## src/rtl/nn_pkg.sv

```systemverilog
// Shared types, constants and the output activation for the sequenced NN layers.
package nn_pkg;

  localparam int unsigned ACT_W     = 8;
  localparam int unsigned PROD_W    = 16;
  localparam int unsigned FRAC_SH   = 6;
  localparam int unsigned OUT_MAX   = 127;
  localparam int unsigned ACC_MAX_W = 48;
  localparam int unsigned SAT_LSB   = FRAC_SH + ACT_W - 1;

  typedef enum logic [1:0] {
    ST_IDLE,
    ST_LOAD,
    ST_MAC,
    ST_POST
  } state_e;

  // ReLU, then round-half-up by 2^FRAC_SH, then clamp to 0..OUT_MAX; acc arrives sign-extended.
  function automatic logic [ACT_W-1:0] relu_round_sat(input logic signed [ACC_MAX_W-1:0] acc);
    logic [ACT_W:0] r;
    if (acc[ACC_MAX_W-1]) return '0;
    if (acc[ACC_MAX_W-2:SAT_LSB] != '0) return ACT_W'(OUT_MAX);
    r = (ACT_W+1)'(acc[SAT_LSB:FRAC_SH]) + (ACT_W+1)'(acc[FRAC_SH-1]);
    return (r > (ACT_W+1)'(OUT_MAX)) ? ACT_W'(OUT_MAX) : r[ACT_W-1:0];
  endfunction

endpackage

```

## src/rtl/nn_layer_seq_if.sv

```systemverilog
// Control, memory-port and result-stream signals of nn_layer_seq.
// NN_SEQ_STALL_EN adds the out_ready back-pressure input.
interface nn_layer_seq_if #(
  parameter int unsigned ACT_AW    = 5,
  parameter int unsigned W_AW      = 9,
  parameter int unsigned NUM_NODES = 16
) ();
  import nn_pkg::*;

  localparam int unsigned IDX_W = (NUM_NODES > 1) ? $clog2(NUM_NODES) : 1;

  logic                     start;
  logic                     busy;
  logic                     done;
  logic [ACT_AW-1:0]        act_addr;
  logic signed [ACT_W-1:0]  act_data;
  logic [W_AW-1:0]          w_addr;
  logic signed [ACT_W-1:0]  w_data;
  logic [IDX_W-1:0]         node_idx;
  logic signed [PROD_W-1:0] bias_data;
  logic                     out_valid;
  logic [IDX_W-1:0]         out_idx;
  logic [ACT_W-1:0]         out_data;
`ifdef NN_SEQ_STALL_EN
  logic                     out_ready;
`endif

  // Engine side
  modport master (
    input  start, act_data, w_data, bias_data,
`ifdef NN_SEQ_STALL_EN
    input  out_ready,
`endif
    output busy, done, act_addr, w_addr, node_idx, out_valid, out_idx, out_data
  );

  // Memory / consumer side
  modport slave (
    output start, act_data, w_data, bias_data,
`ifdef NN_SEQ_STALL_EN
    output out_ready,
`endif
    input  busy, done, act_addr, w_addr, node_idx, out_valid, out_idx, out_data
  );

endinterface

```

## src/rtl/nn_mac.sv

```systemverilog
// Registered signed 8x8 multiply-accumulate with bias load and enable.
module nn_mac
  import nn_pkg::*;
#(
  parameter int unsigned ACC_W = 23
) (
  input  logic                     clk,
  input  logic                     reset,
  input  logic                     i_load,
  input  logic                     i_en,
  input  logic signed [PROD_W-1:0] i_bias,
  input  logic signed [ACT_W-1:0]  i_a,
  input  logic signed [ACT_W-1:0]  i_b,
  output logic signed [ACC_W-1:0]  o_acc_nxt_c
);

  logic signed [ACC_W-1:0]  r_acc;
  logic signed [PROD_W-1:0] w_prod;

  assign w_prod = PROD_W'(i_a) * PROD_W'(i_b);

  // Value the accumulator takes at the next edge; the top samples it to register its result.
  always_comb begin
    o_acc_nxt_c = r_acc;
    if (i_load)    o_acc_nxt_c = ACC_W'(i_bias);
    else if (i_en) o_acc_nxt_c = r_acc + ACC_W'(w_prod);
  end

  always_ff @(posedge clk) begin
    if (reset) r_acc <= '0;
    else       r_acc <= o_acc_nxt_c;
  end

endmodule

```

## src/rtl/nn_layer_seq.sv

```systemverilog
// Time-multiplexed fully-connected layer: one MAC sequenced over all neurons.
// Define NN_SEQ_STALL_EN to let out_ready hold each result in POST.
module nn_layer_seq
  import nn_pkg::*;
#(
  parameter int unsigned NUM_INPUTS = 30,
  parameter int unsigned NUM_NODES  = 16,
  parameter int unsigned ACC_W      = 23,
  parameter int unsigned ACT_AW     = 5,
  parameter int unsigned W_AW       = 9
) (
  input logic          clk,
  input logic          reset,
  nn_layer_seq_if.master bus
);

  localparam int unsigned IDX_W = (NUM_NODES > 1) ? $clog2(NUM_NODES) : 1;
  localparam int unsigned K_W   = (NUM_INPUTS > 1) ? $clog2(NUM_INPUTS) : 1;

  state_e r_state, w_next_state;

  logic [K_W-1:0]          r_k;
  logic [IDX_W-1:0]        r_node_idx;
  logic [ACT_AW-1:0]       r_act_addr;
  logic [W_AW-1:0]         r_w_addr;
  logic [W_AW-1:0]         r_w_base;
  logic                    r_busy;
  logic                    r_out_valid;
  logic [IDX_W-1:0]        r_out_idx;
  logic [ACT_W-1:0]        r_out_data;
`ifndef NN_SEQ_STALL_EN
  logic                    r_done;
`endif

  logic                    w_last_k;
  logic                    w_last_node;
  logic                    w_xfer;
  logic                    w_start_ok;
  logic                    w_mac_load;
  logic                    w_mac_en;
  logic                    w_advance;
  logic                    w_finish;
  logic signed [ACC_W-1:0] w_acc_nxt_c;

  assign w_last_k    = (r_k == K_W'(NUM_INPUTS - 1));
  assign w_last_node = (r_node_idx == IDX_W'(NUM_NODES - 1));

`ifdef NN_SEQ_STALL_EN
  assign w_xfer = r_out_valid & bus.out_ready;
`else
  assign w_xfer = 1'b1;
`endif

  nn_mac #(.ACC_W(ACC_W)) u_mac (
    .clk         (clk),
    .reset       (reset),
    .i_load      (w_mac_load),
    .i_en        (w_mac_en),
    .i_bias      (bus.bias_data),
    .i_a         (bus.act_data),
    .i_b         (bus.w_data),
    .o_acc_nxt_c (w_acc_nxt_c)
  );

  always_ff @(posedge clk) begin
    if (reset) r_state <= ST_IDLE;
    else       r_state <= w_next_state;
  end

  // Next state and per-cycle datapath strobes
  always_comb begin
    w_next_state = r_state;
    w_start_ok   = 1'b0;
    w_mac_load   = 1'b0;
    w_mac_en     = 1'b0;
    w_advance    = 1'b0;
    w_finish     = 1'b0;
    case (r_state)
      ST_IDLE: begin
        if (bus.start) begin
          w_start_ok   = 1'b1;
          w_next_state = ST_LOAD;
        end
      end
      ST_LOAD: begin
        w_mac_load   = 1'b1;
        w_next_state = ST_MAC;
      end
      ST_MAC: begin
        w_mac_en = 1'b1;
        if (w_last_k) w_next_state = ST_POST;
      end
      ST_POST: begin
        if (w_xfer) begin
          if (w_last_node) begin
            w_finish     = 1'b1;
            w_next_state = ST_IDLE;
          end else begin
            w_advance    = 1'b1;
            w_next_state = ST_LOAD;
          end
        end
      end
      default: w_next_state = ST_IDLE;
    endcase
  end

  // Addresses run one index ahead of the MAC so synchronous read data lines up with k.
  always_ff @(posedge clk) begin
    if (reset) begin
      r_k         <= '0;
      r_node_idx  <= '0;
      r_act_addr  <= '0;
      r_w_addr    <= '0;
      r_w_base    <= '0;
      r_busy      <= 1'b0;
      r_out_valid <= 1'b0;
      r_out_idx   <= '0;
      r_out_data  <= '0;
`ifndef NN_SEQ_STALL_EN
      r_done      <= 1'b0;
`endif
    end else begin
      if (w_start_ok) begin
        r_busy     <= 1'b1;
        r_node_idx <= '0;
        r_act_addr <= '0;
        r_w_addr   <= '0;
        r_w_base   <= '0;
      end
      if (w_mac_load || w_mac_en) begin
        r_act_addr <= r_act_addr + ACT_AW'(1);
        r_w_addr   <= r_w_addr + W_AW'(1);
      end
      if (w_mac_load) r_k <= '0;
      if (w_mac_en)   r_k <= r_k + K_W'(1);
      if (w_mac_en && w_last_k) begin
        r_out_valid <= 1'b1;
        r_out_idx   <= r_node_idx;
        r_out_data  <= relu_round_sat(ACC_MAX_W'(w_acc_nxt_c));
`ifndef NN_SEQ_STALL_EN
        r_done      <= w_last_node;
`endif
      end
      if (w_advance) begin
        r_out_valid <= 1'b0;
        r_node_idx  <= r_node_idx + IDX_W'(1);
        r_act_addr  <= '0;
        r_w_addr    <= r_w_base + W_AW'(NUM_INPUTS);
        r_w_base    <= r_w_base + W_AW'(NUM_INPUTS);
      end
      if (w_finish) begin
        r_out_valid <= 1'b0;
        r_busy      <= 1'b0;
`ifndef NN_SEQ_STALL_EN
        r_done      <= 1'b0;
`endif
      end
    end
  end

  assign bus.busy      = r_busy;
  assign bus.act_addr  = r_act_addr;
  assign bus.w_addr    = r_w_addr;
  assign bus.node_idx  = r_node_idx;
  assign bus.out_valid = r_out_valid;
  assign bus.out_idx   = r_out_idx;
  assign bus.out_data  = r_out_data;
`ifdef NN_SEQ_STALL_EN
  // Completion is only known once the consumer accepts the last result.
  assign bus.done      = r_out_valid & bus.out_ready & w_last_node;
`else
  assign bus.done      = r_done;
`endif

endmodule

```

## src/flat_wrapper.sv

```systemverilog
// flat-port wrapper written by rule: the top's interface ports become plain ports
module nn_layer_seq_flat import nn_pkg::*;
#(
  parameter int unsigned NUM_INPUTS = 30,
  parameter int unsigned NUM_NODES  = 16,
  parameter int unsigned ACC_W      = 23,
  parameter int unsigned ACT_AW     = 5,
  parameter int unsigned W_AW       = 9
)
  (clk, reset, bus_start, bus_act_data, bus_w_data, bus_bias_data, bus_busy, bus_done, bus_act_addr, bus_w_addr, bus_node_idx, bus_out_valid, bus_out_idx, bus_out_data);
  nn_layer_seq_if #(.ACT_AW(ACT_AW), .W_AW(W_AW), .NUM_NODES(NUM_NODES)) bus_i ();
  input logic clk;
  input logic reset;
  input wire logic [$bits(bus_i.start)-1:0] bus_start;
  input wire logic [$bits(bus_i.act_data)-1:0] bus_act_data;
  input wire logic [$bits(bus_i.w_data)-1:0] bus_w_data;
  input wire logic [$bits(bus_i.bias_data)-1:0] bus_bias_data;
  output wire logic [$bits(bus_i.busy)-1:0] bus_busy;
  output wire logic [$bits(bus_i.done)-1:0] bus_done;
  output wire logic [$bits(bus_i.act_addr)-1:0] bus_act_addr;
  output wire logic [$bits(bus_i.w_addr)-1:0] bus_w_addr;
  output wire logic [$bits(bus_i.node_idx)-1:0] bus_node_idx;
  output wire logic [$bits(bus_i.out_valid)-1:0] bus_out_valid;
  output wire logic [$bits(bus_i.out_idx)-1:0] bus_out_idx;
  output wire logic [$bits(bus_i.out_data)-1:0] bus_out_data;
  assign bus_i.start = bus_start;
  assign bus_i.act_data = bus_act_data;
  assign bus_i.w_data = bus_w_data;
  assign bus_i.bias_data = bus_bias_data;
  assign bus_busy = bus_i.busy;
  assign bus_done = bus_i.done;
  assign bus_act_addr = bus_i.act_addr;
  assign bus_w_addr = bus_i.w_addr;
  assign bus_node_idx = bus_i.node_idx;
  assign bus_out_valid = bus_i.out_valid;
  assign bus_out_idx = bus_i.out_idx;
  assign bus_out_data = bus_i.out_data;
  nn_layer_seq #(.NUM_INPUTS(NUM_INPUTS), .NUM_NODES(NUM_NODES), .ACC_W(ACC_W), .ACT_AW(ACT_AW), .W_AW(W_AW)) u_core (.clk(clk), .reset(reset), .bus(bus_i));
endmodule
```

## config.mk

```make
export PLATFORM = asap7
export DESIGN_NAME = nn_layer_seq_flat
export DESIGN_NICKNAME = d
export VERILOG_FILES = /design/src/rtl/nn_pkg.sv /design/src/rtl/nn_layer_seq_if.sv /design/src/rtl/nn_mac.sv /design/src/rtl/nn_layer_seq.sv /design/src/flat_wrapper.sv
export SDC_FILE = /design/constraint.sdc
export NUM_CORES = 1
export LEC_CHECK = 0
export BUFFER_PORTS_ARGS = -buffer_cell BUFx2_ASAP7_75t_R
export CORE_ASPECT_RATIO = 1.25
export CORE_MARGIN = 2
export CORE_UTILIZATION = 55
export CORNER = TC
export DETAILED_ROUTE_END_ITERATION = 7
export PLACE_DENSITY_LB_ADDON = 0.05
export SKIP_LAST_GASP = 1
export SYNTH_ARGS = -nofsm -noshare
export SYNTH_HDL_FRONTEND = slang
export SYNTH_HIERARCHICAL = 1
export SYNTH_MINIMUM_KEEP_SIZE = 0
export SYNTH_SLANG_ARGS = --single-unit
```

## constraint.sdc

```tcl
# times in ps, capacitances in fF
create_clock -name clk -period 1760 [get_ports clk]
set_input_delay 176 -clock clk [delete_from_list [all_inputs] [get_ports clk]]
set_output_delay 176 -clock clk [all_outputs]
set_load 3 [all_outputs]
```

### After elaboration in Yosys (flattened, before gate mapping)

Index checks and enable logic that the tools add are counted.

* output and inout port bits: 33
* bits in read-only memories: 0
* latch bits: 0
* memory bits (writable): 0
* memories kept: 0
* logic and storage cells: 77
* bits of input ports: 35
* register bits after elaboration: 72

* add/sub/neg operators: 7
* multipliers: 1
* bitwise logic cells: 0
* equality and inequality tests: 7
* shift-type cells: 0
* muxes and demuxes: 36
* reductions and logical operators: 12
* order comparisons: 1
* divide/modulo/power cells: 0

Operator list (count)
* 2-to-1 mux 23 bit: 2
* 2-to-1 mux 8 bit: 5
* 2-to-1 mux 9 bit: 4
* nonzero test 34 bit: 1
* adder 23 x 16 -> 23 bit: 1
* 2-to-1 mux 5 bit: 4
* multiplier 8 x 8 -> 16 bit: 1
* 2-to-1 mux 1 bit: 16
* adder 5 x 1 -> 5 bit, second input constant: 2
* adder 8 x 1 -> 9 bit: 1
* adder 9 x 1 -> 9 bit, second input constant: 1
* adder 9 x 5 -> 9 bit, second input constant: 1
* greater-than comparator 9 x 7 -> 1 bit, second input constant: 1
* 2-to-1 mux 4 bit: 2
* one-hot mux 2 bit (4 select lines): 1
* nonzero test 2 bit: 3
* equality test 5 bit, second input constant: 1
* adder 4 x 1 -> 4 bit, second input constant: 1
* equality test 2 bit, second input constant: 2
* equality test 4 bit, second input constant: 1
* 2-to-1 mux 2 bit: 2
* OR reduction 2 bit: 2
* nonzero test 3 bit: 1
* OR reduction 3 bit: 1
* other kinds (7): 7

### Longest topological paths before layout

Gate-level depths: netlist of run 1.

* depth after elaboration: 12
* gate-level depth with buffers: 27
* mapped depth without buffers: 25

### By module

Netlist of run 1, hierarchy kept.

Modules (own cells, without submodules)
* nn_mac: cells each 721, seq. area each 6.707 um^2, area each 83.208 um^2, instances 1
* nn_layer_seq: cells each 307, seq. area each 13.705 um^2, area each 38.200 um^2, instances 1

### Worst setup path before layout of run 1

OpenSTA, ideal clock, no wires.

* path kind: input-to-reg
* from: in bus_act_data[7]
* to: reg u_core.r_out_data[0], in the netlist u_core/bus.out_data[0]
* stages: 25
* path slack: 689.2 ps
* setup time: 6.5 ps
* data required time: 1753.5 ps
* data arrival time: 1064.3 ps
* cell sequence: BUFx6f BUFx3 BUFx2 NAND2x1 BUFx2 XOR2x2 FAx1 XNOR2x2 FAx1 BUFx2 OAI21x1 OR2x2 AO31x2 AND4x1 NAND3x1 OA21x2 OR5x1 NAND3x1 NOR3x1 OR3x1 OR4x1 OR4x1 AO21x2 OR2x2 AO32x2

* cells in the longest elaborated chain, start to end: 11
* elaborated cells between the ends (all ways): 18
* those cells by class: 2 x add/sub; 1 x mul; 1 x order compare; 13 x mux; 1 x reduce/logical

RTL lines
* from (decl): RTL line flat_wrapper.sv:15 `input wire logic [$bits(bus_i.act_data)-1:0] bus_act_data;`
* multiplier 8 x 8 -> 16 bit *: RTL line nn_mac.sv:20 `assign w_prod = PROD_W'(i_a) * PROD_W'(i_b);`
* adder 23 x 16 -> 23 bit *: RTL line nn_mac.sv:26 `else if (i_en) o_acc_nxt_c = r_acc + ACC_W'(w_prod);`
* 2-to-1 mux 23 bit *: RTL line nn_mac.sv:26
* 2-to-1 mux 23 bit *: RTL line nn_mac.sv:25 `if (i_load) o_acc_nxt_c = ACC_W'(i_bias);`
* net u_core.w_acc_nxt_c[22]: RTL line nn_layer_seq.sv:43 `logic signed [ACC_W-1:0] w_acc_nxt_c;`
* nonzero test 34 bit: RTL line nn_pkg.sv:22 `if (acc[ACC_MAX_W-2:SAT_LSB] != '0) return ACT_W'(OUT_MAX);`
* 2-to-1 mux 1 bit (2 in series): RTL line nn_pkg.sv:22
* 2-to-1 mux 1 bit: RTL line nn_layer_seq.sv:137 `if (w_mac_en && w_last_k) begin`
* 2-to-1 mux 1 bit: RTL line nn_layer_seq.sv:110 `if (reset) begin`
* 2-to-1 mux 8 bit: RTL line nn_pkg.sv:23 `r = (ACT_W+1)'(acc[SAT_LSB:FRAC_SH]) + (ACT_W+1)'(acc[FRAC_SH-1]);`
* 2-to-1 mux 8 bit *: RTL line nn_pkg.sv:22
* to (signal assigned): RTL line nn_layer_seq.sv:140 `r_out_data <= relu_round_sat(ACC_MAX_W'(w_acc_nxt_c));`
* to (decl): RTL line nn_layer_seq.sv:30 `logic [ACT_W-1:0] r_out_data;`

The timed path passes the listed nets; every way through them passes the cells marked *. The select of a mux whose other input is x is not followed.
A chain may end at the register's enable or synchronous reset.

### Worst setup path in the final report of run 1

* from: in bus_w_data[1]
* to: reg u_core.r_out_data[5], in the netlist u_core/bus.out_data[5]

* cells in the longest elaborated chain, start to end: 11
* elaborated cells between the ends (all ways): 18
* those cells by class: 2 x add/sub; 1 x mul; 1 x order compare; 13 x mux; 1 x reduce/logical

RTL lines
* from (decl): RTL line flat_wrapper.sv:16 `input wire logic [$bits(bus_i.w_data)-1:0] bus_w_data;`
* multiplier 8 x 8 -> 16 bit *: RTL line nn_mac.sv:20
* adder 23 x 16 -> 23 bit *: RTL line nn_mac.sv:26
* 2-to-1 mux 23 bit *: RTL line nn_mac.sv:26
* 2-to-1 mux 23 bit *: RTL line nn_mac.sv:25
* net u_core.w_acc_nxt_c[22]: RTL line nn_layer_seq.sv:43
* nonzero test 34 bit: RTL line nn_pkg.sv:22
* 2-to-1 mux 1 bit (2 in series): RTL line nn_pkg.sv:22
* 2-to-1 mux 1 bit: RTL line nn_layer_seq.sv:137
* 2-to-1 mux 1 bit: RTL line nn_layer_seq.sv:110
* 2-to-1 mux 8 bit: RTL line nn_pkg.sv:23
* 2-to-1 mux 8 bit *: RTL line nn_pkg.sv:22

Marks and branches as above.

==> results.md, run 1 <==
Run status:
- The run finished with clean final reports.

Timing:
- The worst-case headroom to the max-slew limit is 26.1%.
- The transition at the pin with the smallest max-transition slack is 236 ps.
- The clock skew after layout is 4.06 ps.
- The final critical path takes up 65.3% of the cycle.
- The highest achievable clock rate is 870 MHz.
- The final number of hold-violating endpoints is 0.
- The final critical-path setup slack is 610 ps.
- Setup repair after global routing left no endpoint under its margin.
- The routed design could run at a clock period as short as 1150 ps.
- The final count of negative-setup-slack endpoints is 0.
- The final max-slew violation count is 0.
- The setup total negative slack is 0 ps.

Route:
- The via count normalized by instance count is 6.93.
- Wires add up to 2210 um.
- Dividing the detail-routed wire length by the instance count gives 1.87 um.
- The wire length on M4 is 117 um.
- In the final routing, the length of wire on M2 measures 924 um.
- Once detail routing completed, the nets flagged for antenna violations numbered 0.
- The final route contains 8163 vias.
- For this run, design rule violations remaining after detail routing come to 0.
- The routed length on M3 is 1110 um.
- The iteration-0 DRC count of the detailed router is 170.
- The number of iterations in the first detailed-routing pass is 4.

Worst setup path:
- The worst setup path is launched from an input port.
- The endpoint identified for the worst register-to-register timing path is u_core/bus.out_data[5].
- The worst register-to-register path begins at u_core/u_mac/r_acc[6].
- The worst setup path category is in -> reg.
- The number of cells on the worst reg-to-reg path is 22.
- The category of the worst setup path capture point is a flip-flop.
- The register-to-register setup slack is 847 ps.
- In this run the worst path has a maximum fanout of 25.
- STA puts the critical path data required time at 1816 ps.
- Data arrives at the worst endpoint at 1206 ps.

Yosys:
- Sorting the synthesized cells by how often they occur yields INVx1, AND2x2, DFFHQNx1.
- Of the total synthesized cell area, the portion taken by full adders, half adders and majority gates is 13.0%.
- The cell with the most instances after synthesis is INVx1.
- The share of synthesized area occupied by flip-flops and latches is 16.8%.
- The number of different library cells used by synthesis comes to 50.
- Synthesis inferred 70 register bits.
- The prevailing post-synth register cell is DFFHQNx1.
- The synthesized design devotes to its leading area cell type 16.8% of total area.
- The mapped netlist covers 121 um^2.
- The compound-cell area share of the yosys netlist is 20.9%.
- A synthesized cell averages 0.118 um^2.
- The simple-gate share of the synthesized area is 25.6%.
- The dominant combinational cell family by area after synthesis is simple AND/OR/NAND/NOR gates.
- Yosys printed 34 warnings.
- The parity-gate share of the synthesized area counting xor and xnor cells is 14.2%.
- Summed over all instances, the cell type with the most area after synthesis is DFFHQNx1.
- The instance count of the mapped netlist is 1028.
- By area the synthesized netlist is led by DFFHQNx1, FAx1, XNOR2x2.
- Of all flip-flops after synthesis, the portion carrying an async set or reset was 0%.
- Synthesis produced a netlist with a net count of 1132.

Pwr:
- The sequential power share is 11.6%.
- The power density over the cells is 4290 mW/mm^2.
- The cell internal power dissipation is 309 uW.
- For this design the total switching power over the nets is 239 uW.
- Of the total power, the share spent switching nets is 43.6%.
- VDD sags by at most 0.00111 V.
- The leakage dissipation is 0.105 uW.
- The clock network is responsible for 7.3% of the overall power.
- The part of the power in combinational logic is 81.1%.

GRT:
- The total track usage is 7.51%.
- The first global-routing pass estimated 3650 um of wire.
- Summed over all layers, the global routing overflow is 0.
- The via count of the first global-routing pass was 7521.
- The pin count of the biggest net entering global routing is 31.

CTS:
- In this run the number of H-tree levels came out at 3.
- The TritonCTS clock tree is done.
- In this run, post-CTS hold repair placed 0 buffers.
- The root buffer cell chosen for the clock tree is BUFx4.
- The post-cts gate resize count is 0.
- The clock passes through at most 2 buffers.
- The number of buffers inserted to repair setup after CTS is 0.
- Buffers inserted during clock tree synthesis total 9.
- Clock-pin slew was measured on the worst setup and hold paths at 23 ps.
- The number of sinks handled by clock tree synthesis is 70.
- The latest clock arrival within the worst-skew pair is 63 ps.

Hold path:
- The worst hold path terminates at u_core/bus.act_addr[4].
- The number of cells on the worst hold path is 2.
- The tightest min-delay check is of the reg -> reg type.
- The startpoint of the worst hold path is u_core/bus.act_addr[4].

Placed design:
- Input and output buffers added on the ports amount to 66.
- The global placement routability congestion is 0.559.
- The pre-CTS worst setup slack is 555 ps.
- Summed over all nets, the half-perimeter wirelength after detailed placement is 1850 um.
- Counting tap cells, the placed design contains a total of 1162 instances.

Run:
- The count of maximum capacitance violations is 0.

Die:
- Measured along the y axis, the die boundary spans 20.6 um.
- The die area is 356 um^2.
- Once the floorplan was initialized, standard cells occupied 56.6% of the core.
- The floorplan step defined a core boundary enclosing 214 um^2.
- In this run the count of I/O pins placed on the die edge is 68.
- The overall die width is 17.3 um.
- The site row count is 60.

Final layout:
- After the last flow step, the layout net total stands at 1157.
- The fill cell instance count of the final layout is 1227.
- The number of standard cells in the final layout excluding fillers is 1178.
- The number of antenna diodes in the final layout is 0.
- From synthesis to final layout, the design area changed by 5.26%.
- The fraction of final layout cells sized beyond drive strength 1 is 40.8%.
## cell type report
class / count / area [um^2] / area share, %
Clock inverter: 3 / 0.219 / 0.171
Multi-Input combinational cell: 739 / 89.5 / 70.0
Sequential cell: 70 / 20.4 / 16.0
Clock buffer: 13 / 1.97 / 1.54
Timing Repair Buffer: 67 / 4.90 / 3.83
Tie cell: 1 / 0.0437 / 0.0342
Tap cell: 120 / 3.50 / 2.74
Inverter: 165 / 7.25 / 5.67
## placed cells by master, fill, tap and decap left out, types with 3 or more instances in the layout
cell type	synthesis	layout
INVx1	163	163
AND2x2	81	81
DFFHQNx1	70	70
FAx1	69	69
NAND2x1	67	67
BUFx2	42	66
XNOR2x2	61	61
OA21x2	56	56
NOR2x1	47	47
AO21x1	44	44
XOR2x2	40	40
OR3x1	33	33
OR2x2	31	31
OA211x2	30	30
OAI21x1	25	25
AND3x1	24	24
OR4x1	17	17
AOI21x1	15	15
MAJx2	13	13
BUFx4	0	9
AND4x1	9	9
AO32x1	9	9
OR5x1	6	6
AO31x2	6	6
AO32x2	5	5
AOI211x1	5	5
AO211x2	5	5
XNOR2x1	4	4
BUFx10	0	3
INVx3	0	3
AND2x4	3	3
NOR3x1	3	3
NAND3x1	3	3
OA31x2	3	3
AO22x1	3	3
## registers in the layout, summed over array words and instances, names as in the netlist
name	count
u_core/bus.out_data	7
u_core/bus.done	1
u_core/u_mac/r_acc	23
u_core/r_state	2
u_core/bus.node_idx	4
u_core/bus.out_valid	1
u_core/bus.busy	1
u_core/bus.out_idx	4
u_core/r_k	5
u_core/bus.w_addr	9
u_core/bus.act_addr	5
u_core/r_w_base	8
## through the flow
stage / hold WS, ps / instance area, um^2 / power, uW / util (%)
final: 66.2 / 128 / 548 / 59.6
after global routing: 69.2 / 128 / 572 / 59.6
after CTS: 65.7 / 128 / 550 / 59.6
after detailed placement: 65.8 / 126 / 511 / 58.6
after global placement: 64.9 / 126 / 509 / 58.6
after floorplan: 63.7 / 121 / 481 / -
## per-layer routing
layer	global-route usage, %	vias to the layer above	part of all wire, %
M2	17.8	4542	42
M5	1.63	0	2.2
M4	1.14	41	5.3
M1	-	3243	-
M3	15.6	337	51
M6	0	0	0
M7	0	-	0
## power by group through the flow
stage                     Clock (uW)  Sequential [uW]  Combinational [uW]
final                           40.2             63.5                 444
after global routing            42.0             64.0                 466
after CTS                       40.6             63.5                 445
after detailed placement           0             65.4                 445
after global placement             0             65.6                 444
after floorplan                    0             63.2                 418
## how the worst max path moves through the flow
stage | startpoint | endpoint | slack (ps) | depth (start not counted)
finish | bus_w_data[1] | u_core/bus.out_data[5] | 610 | 22
global placement | bus_w_data[1] | u_core/bus.out_data[0] | 565 | 22
floorplan | bus_act_data[7] | u_core/bus.out_data[0] | 689 | 25
CTS | bus_w_data[1] | u_core/bus.out_data[5] | 621 | 22
detailed placement | bus_w_data[1] | u_core/bus.out_data[0] | 555 | 22
global route | bus_w_data[1] | u_core/bus.out_data[5] | 578 | 22
## cells by family after synthesis
group,after synthesis
xor+xnor,107
buf+inv,218
other cells,1
simple gates,334
compound gates,216
fa+ha+maj,82
flops,70
## worst max-delay path, stage by stage
cell and delay, ps:
BUFx2 36, XOR2x2 44, NAND2x1 104, XOR2x2 53
FAx1 117, XNOR2x2 54, FAx1 147, OAI21x1 33
OR2x2 27, AO31x2 22, AND4x1 37, NAND3x1 12
OA21x2 29, OR5x1 51, NAND3x1 21, NOR3x1 21
OR3x1 35, OR4x1 37, OR4x1 45, AO21x2 36
OR2x2 25, AO32x2 35
Power figures use the tool's default switching activity.
==> run 2, diff against run 1 <==
==> constraint.sdc (replaced) <==
# times in ps, capacitances in fF
create_clock -name clk -period 1170 [get_ports clk]
set_input_delay 117 -clock clk [delete_from_list [all_inputs] [get_ports clk]]
set_output_delay 117 -clock clk [all_outputs]
set_load 3 [all_outputs]
==> run 2 against run 1 <==
Net effect: combinational power rose by 51%; cell area grew 1.4%; sequential power grew 52%; flip-flop and latch count unchanged; largest cell class unchanged.
==> results.md, run 2 (same netlist as run 1, synthesis figures left out) <==
Run status:
- The run finished with clean final reports.

CTS:
- The H-tree depth is 3 (unchanged).
- The number of sinks handled by clock tree synthesis is 70 (unchanged).
- The post-cts gate resize count was 0 (unchanged).
- TritonCTS built the clock tree.
- The number of buffers on the longest clock path is 2 (unchanged).
- The latest clock arrival within the worst-skew pair is 64 ps (about the same).
- The number of buffers inserted to repair setup after CTS is 0 (unchanged).
- The post-CTS clock slew at the launch and capture registers of the worst setup and hold paths is 14 ps (-9 ps).
- The clock buffer count from CTS is 9 (unchanged).
- The tree is rooted in a BUFx4.
- The cts-stage hold buffer count is 0 (unchanged).

GRT:
- The pin count of the biggest net entering global routing is 31 (unchanged).
- The total track usage is 7.51% (about the same).
- The via count of the first global-routing pass was 7678 (+2.1%).
- The residual overflow from global routing came to 0 (unchanged).
- The first-pass GRT wire length came to 3650 um (about the same).

Timing:
- Counting I/O delays and the setup requirement, the final critical path takes 1023 ps.
- Setup repair after global routing left no endpoint under its margin.
- The final max-slew violation count is 0 (unchanged).
- The worst-case headroom to the max-slew limit is 37.7% (+12 points).
- Static timing analysis puts the maximum clock frequency at 978 MHz.
- The transition at the pin with the smallest max-transition slack is 199 ps (-37.1 ps).
- The worst path uses 87.4% of the clock period.
- The clock skew after layout is 3.96 ps (-0.0980 ps).
- The final count of negative-setup-slack endpoints is 0 (unchanged).
- The final number of hold-violating endpoints came to 0 (unchanged).
- The setup total negative slack is 0 ps (unchanged).
- The tightest hold margin is 66.6 ps (+0.458 ps).

Route:
- The number of iterations in the first detailed-routing pass came to 3 (-1).
- The routed length on M3 is 1140 um (+2.5%).
- The via total after detailed routing is 7991 (-2.1%).
- The detail-routed net length per standard cell came to 1.86 um (-0.47%).
- The via count normalized by instance count is 6.75 (-2.5%).
- The residual DRC count came to 0 (unchanged).
- The wire length after detailed routing is 2200 um (about the same).
- The wire length on M4 is 110 um (-6.0%).
- The residual antenna-violating net count after detailed routing is 0 (unchanged).
- The iteration-0 DRC count of the detailed router came to 228 (+34%).
- The sum of routed wire segments on M2 is 911 um (-1.4%).

Final layout:
- The number of antenna diodes is 0 (unchanged).
- The net count of the finished layout is 1162 (+0.43%).
- The synthesis-to-finish area growth is 6.75%.
- The area of combinational cells with multiple inputs was 89.5 um^2 (unchanged).
- The register with the most flip-flops is u_core/u_mac/r_acc.
- The register cell area after layout is 20.4 um^2 (unchanged).
- The cell area after layout came to 130 um^2 (+1.4%).
- The end-of-flow core utilization is 60.5% (+0.84 points).
- Leaving out fill and tap cells, the most frequent cells in the layout are INVx1, AND2x2, DFFHQNx1, FAx1, NAND2x1.
- Leaving out fill and tap cells, the most frequent cell in the layout is INVx1.
- The flip-flop count of the largest register after layout is 23 (unchanged).
- The number of standard cells in the final layout excluding fillers came to 1183 (+0.42%).
- The fraction of final layout cells sized beyond drive strength 1 is 41.1% (+0.28 points).
- The fill cell instance count of the final layout is 1206 (-1.7%).

Placed design:
- The global placement routability congestion is 0.570 (+1.9%).
- The number of placed instances with taps included is 1167 (+0.43%).
- The placed standard-cell area was 126 um^2 (+0.35%).
- The detailed-placement wirelength estimate is 1860 um (+0.25%).
- The number of buffer cells added on primary ports was 66 (unchanged).

Hold path:
- The worst hold path belongs to the class reg -> reg.

Run:
- The count of maximum capacitance violations was 0 (unchanged).

Die:
- The die area is 356 um^2 (unchanged).
- The site row count is 60 (unchanged).
- The placeable core region is 214 um^2 (unchanged).
- The height of the die came to 20.6 um (unchanged).
- The number of ports placed on the die boundary was 68 (unchanged).
- The overall die width is 17.3 um (unchanged).
- The initial cell density of the core was 56.6% (unchanged).

Worst setup path:
- The worst setup path is of the in -> reg kind.
- The worst setup path is captured at a flip-flop.
- The worst setup path is launched from an input port.
- The critical path data required time is 1225 ps (-591 ps).
- The peak fanout along the critical path was 13 (-48%).
- The data arrival at the endpoint of the critical path is 1077 ps (-129 ps).

Pwr:
- The maximum vdd ir drop is 0.00166 V (+50%).
- The power density over the cells is 6620 mW/mm^2 (+54%).
- The leakage dissipation came to 0.108 uW (+2.9%).
## run 2: metal layers
| metal | track usage (%) | up-vias | share of wire, % |
|---|---|---|---|
| M7 | 0 | - | 0 |
| M6 | 0 | 0 | 0 |
| M5 | 1.53 | 2 | 1.8 |
| M4 | 1.23 | 32 | 5.0 |
| M3 | 16.1 | 252 | 52 |
| M2 | 17.2 | 4449 | 41 |
| M1 | - | 3256 | - |
## run 2: worst max-delay path, cell delays in order
cell and delay (ps):
BUFx2 40, XNOR2x1 38, XNOR2x2 48, AND2x2 26
INVx1 33, FAx1 78, FAx1 57, INVx1 21
FAx1 122, XOR2x2 66, OA21x2 24, AO21x1 22
AO32x1 30, AOI211x1 15, OA21x2 32, OR5x1 51
NAND3x1 21, NOR3x1 21, OR3x1 34, OR4x1 36
OR4x1 44, AO21x2 36, OR2x2 25, AO32x2 34
## run 2: worst paths after layout
kind / depth (start not counted) / startpoint / end / slack (ps)
min reg2reg: 2 / u_core/bus.act_addr[4] / u_core/bus.act_addr[4] / 67
max: 24 / bus_w_data[3] / u_core/bus.out_data[5] / 147
max reg2reg: 22 / u_core/u_mac/r_acc[6] / u_core/bus.out_data[5] / 255
min: 2 / u_core/bus.act_addr[4] / u_core/bus.act_addr[4] / 67
## run 2: layout make-up
cell class	count	area share (%)
tie	1	0.0337
inverter	165	5.59
multi-input combinational	739	69.1
clock inverter	1	0.0562
tap	120	2.70
sequential	70	15.7
clock buffer	15	2.69
timing repair buffer	72	4.12
## run 2: through the flow
step | power, uW | setup slack, ps
after floorplan | 723 | 158
after global placement | 768 | 84.2
after detailed placement | 770 | 76.2
after CTS | 861 | 141
after global routing | 893 | 112
final | 858 | 147
## run 2: report_power, final
part / leakage, uW / total (uW) / switching (uW) / internal [uW]
registers: 0.0155 / 96.6 / 11.2 / 85.4
logic: 0.0876 / 670 / 323 / 347
clock network: 0.00538 / 91.7 / 28.6 / 63.1
==> run 3, diff against run 2 <==
--- a/config.mk
+++ b/config.mk
@@ -7,7 +7,7 @@
 export LEC_CHECK = 0
 export BUFFER_PORTS_ARGS = -buffer_cell BUFx2_ASAP7_75t_R
 export CORE_ASPECT_RATIO = 1.25
-export CORE_MARGIN = 2
+export CORE_MARGIN = 3
 export CORE_UTILIZATION = 55
 export CORNER = TC
 export DETAILED_ROUTE_END_ITERATION = 7
==> run 3 against run 2 <==
Net effect: clock power down 20%; setup slack worse by 8.6 ps; sequential share of layout area up 0.095 points; non-clock buffer count unchanged; critical path depth unchanged; combinational power about the same; core utilization down 0.36 points; worst hold slack better by 0.14 ps; sequential power about the same; global-route usage down 1.1 points; critical path type unchanged; critical endpoint unchanged; largest power group unchanged.
==> results.md, run 3 (same netlist as run 1, synthesis figures left out) <==
CTS:
- The post-CTS clock slew at the launch and capture registers of the worst setup and hold paths is 15 ps (about the same).
- The number of sinks handled by clock tree synthesis is 70 (unchanged).
- The latest clock arrival within the worst-skew pair came to 65 ps (about the same).
- TritonCTS built the clock tree.
- The cell sitting at the root of the clock tree is a BUFx4.
- The number of buffers inserted to repair setup after CTS is 0 (unchanged).
- The cts-stage hold buffer count is 0 (unchanged).
- The H-tree depth came to 3 (unchanged).
- The clock buffer count from CTS came to 9 (unchanged).
- The post-cts gate resize count is 0 (unchanged).
- The number of buffers on the longest clock path is 2 (unchanged).

Hold path:
- The worst hold-check path type is reg -> reg.

Die:
- The number of ports placed on the die boundary is 68 (unchanged).
- The height of the die is 22.6 um (+9.7%).
- The initial cell density of the core is 56.6% (unchanged).
- The die area came to 436 um^2 (+22%).
- The overall die width came to 19.3 um (+12%).
- The site row count is 60 (unchanged).
- The placeable core region came to 214 um^2 (unchanged).

Worst setup path:
- The category of the worst setup path capture point is a flip-flop.
- The peak fanout along the critical path was 13 (unchanged).
- The cell family contributing the most delay on the critical path is simple AND/OR/NAND/NOR gates.
- The slowest stage of the critical path is the FAx1 cell.
- Walking the worst path, the cells encountered are BUFx2, XNOR2x1, XNOR2x2, AND2x2, INVx1, FAx1, FAx1, INVx1, FAx1, XOR2x2, OA21x2, AO21x1, AO32x1, AOI211x1, OA21x2, OR5x1, NAND3x1, NOR3x1, OR3x1, OR4x1, OR4x1, AO21x2, OR2x2, AO32x2.
- The number of buffer and inverter stages on the critical path is 3 (unchanged).
- The delay of the slowest cell on the worst path is 124 ps (+2 ps).
- The nature of the critical path startpoint is an input port.
- The critical path data required time is 1224 ps (about the same).
- The critical path in this run is classified as in -> reg.
- The most repeated library cell on the critical path is FAx1.
- The data arrival at the endpoint of the critical path was 1085 ps (+8 ps).

Final layout:
- The number of antenna diodes is 0 (unchanged).
- The library cells used most frequently in the layout, excluding fill and tap cells, are INVx1, AND2x2, DFFHQNx1, FAx1, NAND2x1.
- From synthesis to final layout, the design area changed by 6.11%.
- The net count of the finished layout is 1162 (unchanged).
- The cell area after layout was 129 um^2 (-0.60%).
- The most common cell after layout, fill and taps aside is INVx1.
- Counting flops per register, the top entry is u_core/u_mac/r_acc.
- The end-of-flow core utilization is 60.1% (-0.36 points).
- The fraction of final layout cells sized beyond drive strength 1 is 41.1% (unchanged).
- The flip-flop count of the largest register after layout is 23 (unchanged).

Pwr:
- The maximum vdd ir drop is 0.00179 V (+7.9%).
- The leakage dissipation is 0.107 uW (-1.2%).
- The power density over the cells is 6530 mW/mm^2 (-1.4%).

Route:
- The sum of routed wire segments on M2 is 929 um (+2.0%).
- The residual DRC count is 0 (unchanged).
- The top layer used by detailed routing is M5.
- The residual antenna-violating net count after detailed routing was 0 (unchanged).
- The detail-routed net length per standard cell is 1.94 um (+4.3%).
- The routed length on M3 is 1150 um (+1.1%).
- The wire length after detailed routing came to 2300 um (+4.3%).
- The number of iterations in the first detailed-routing pass is 4 (+1).
- The wire length on M4 came to 146 um (+33%).
- The via count normalized by instance count is 6.89 (+2.0%).
- The iteration-0 DRC count of the detailed router was 163 (-29%).
- The via total after detailed routing is 8152 (+2.0%).

Timing:
- Setup repair after global routing left no endpoint under its margin.
- The clock skew after layout is 4.06 ps (+0.0907 ps).
- The final number of hold-violating endpoints is 0 (unchanged).
- The highest achievable clock rate is 970 MHz (-0.83%).
- The transition at the pin with the smallest max-transition slack is 196 ps (-3.17 ps).
- The post-route minimum period is 1031 ps (+8.58 ps).
- The period utilization was 88.2% (+0.73 points).
- The worst-case headroom to the max-slew limit is 38.7% (+0.99 points).
- The setup total negative slack is 0 ps (unchanged).
- The final count of negative-setup-slack endpoints is 0 (unchanged).
- The tightest hold margin came to 66.8 ps (+0.140 ps).
- The final max-slew violation count is 0 (unchanged).

Placed design:
- The detailed-placement wirelength estimate was 1950 um (+5.0%).
- The placed standard-cell area is 126 um^2 (unchanged).
- The global placement routability congestion is 0.554 (-2.7%).
- The number of buffer cells added on primary ports came to 66 (unchanged).

Run status:
- The run finished with clean final reports.

GRT:
- The total track usage is 6.42% (-1.1 points).
- The first-pass GRT wire length is 3760 um (+3.0%).
- The residual overflow from global routing is 0 (unchanged).
- The via count of the first global-routing pass was 7706 (+0.36%).
- The pin count of the biggest net entering global routing is 31 (unchanged).

Run:
- The count of maximum capacitance violations is 0 (unchanged).
## run 3: cell types whose count changed in the layout (fill, tap and decap cells not counted), sizes merged
cell,delta
BUF,-3
INV,+3
## run 3: worst min-delay path, cell delays in order (launching register included)
cell	delay [ps]
DFFHQNx1	51
OR3x1	19
AOI21x1	10
## run 3: routing by layer
layer  vias up  track usage [%]
M1        3254                -
M2        4557             14.6
M3         293             13.4
M4          48             1.35
M5           0             1.67
M6           0                0
M7           -                0
## run 3: worst paths after layout
check,to,slack (ps),start,cells after the start
hold / removal,u_core/bus.act_addr[4],67,u_core/bus.act_addr[4],2
hold reg to reg,u_core/bus.act_addr[4],67,u_core/bus.act_addr[4],2
setup / recovery,u_core/bus.out_data[5],139,bus_w_data[2],24
setup reg to reg,u_core/bus.out_data[5],256,u_core/u_mac/r_acc[6],22
## run 3: through the flow
stage                     instances  total power, uW  setup WS (ps)
after floorplan                1028              723            158
after global routing           1183              877            102
after CTS                      1183              844            137
final                          1183              841            139
after detailed placement       1167              770           72.0
after global placement         1167              768           82.8
## run 3: layout make-up
cell class                      count  area (um^2)
Inverter                          165         7.25
Multi-Input combinational cell    739         89.5
Clock buffer                       12         2.49
Clock inverter                      4        0.292
Sequential cell                    70         20.4
Tap cell                          120         3.50
Fill cell                        1276         85.5
Tie cell                            1       0.0437
Timing Repair Buffer               72         5.34
## run 3: where the power goes
| group | switching, uW | internal (uW) |
|---|---|---|
| Combinational | 323 | 347 |
| Clock | 28.4 | 45.4 |
| Sequential | 11.2 | 85.4 |
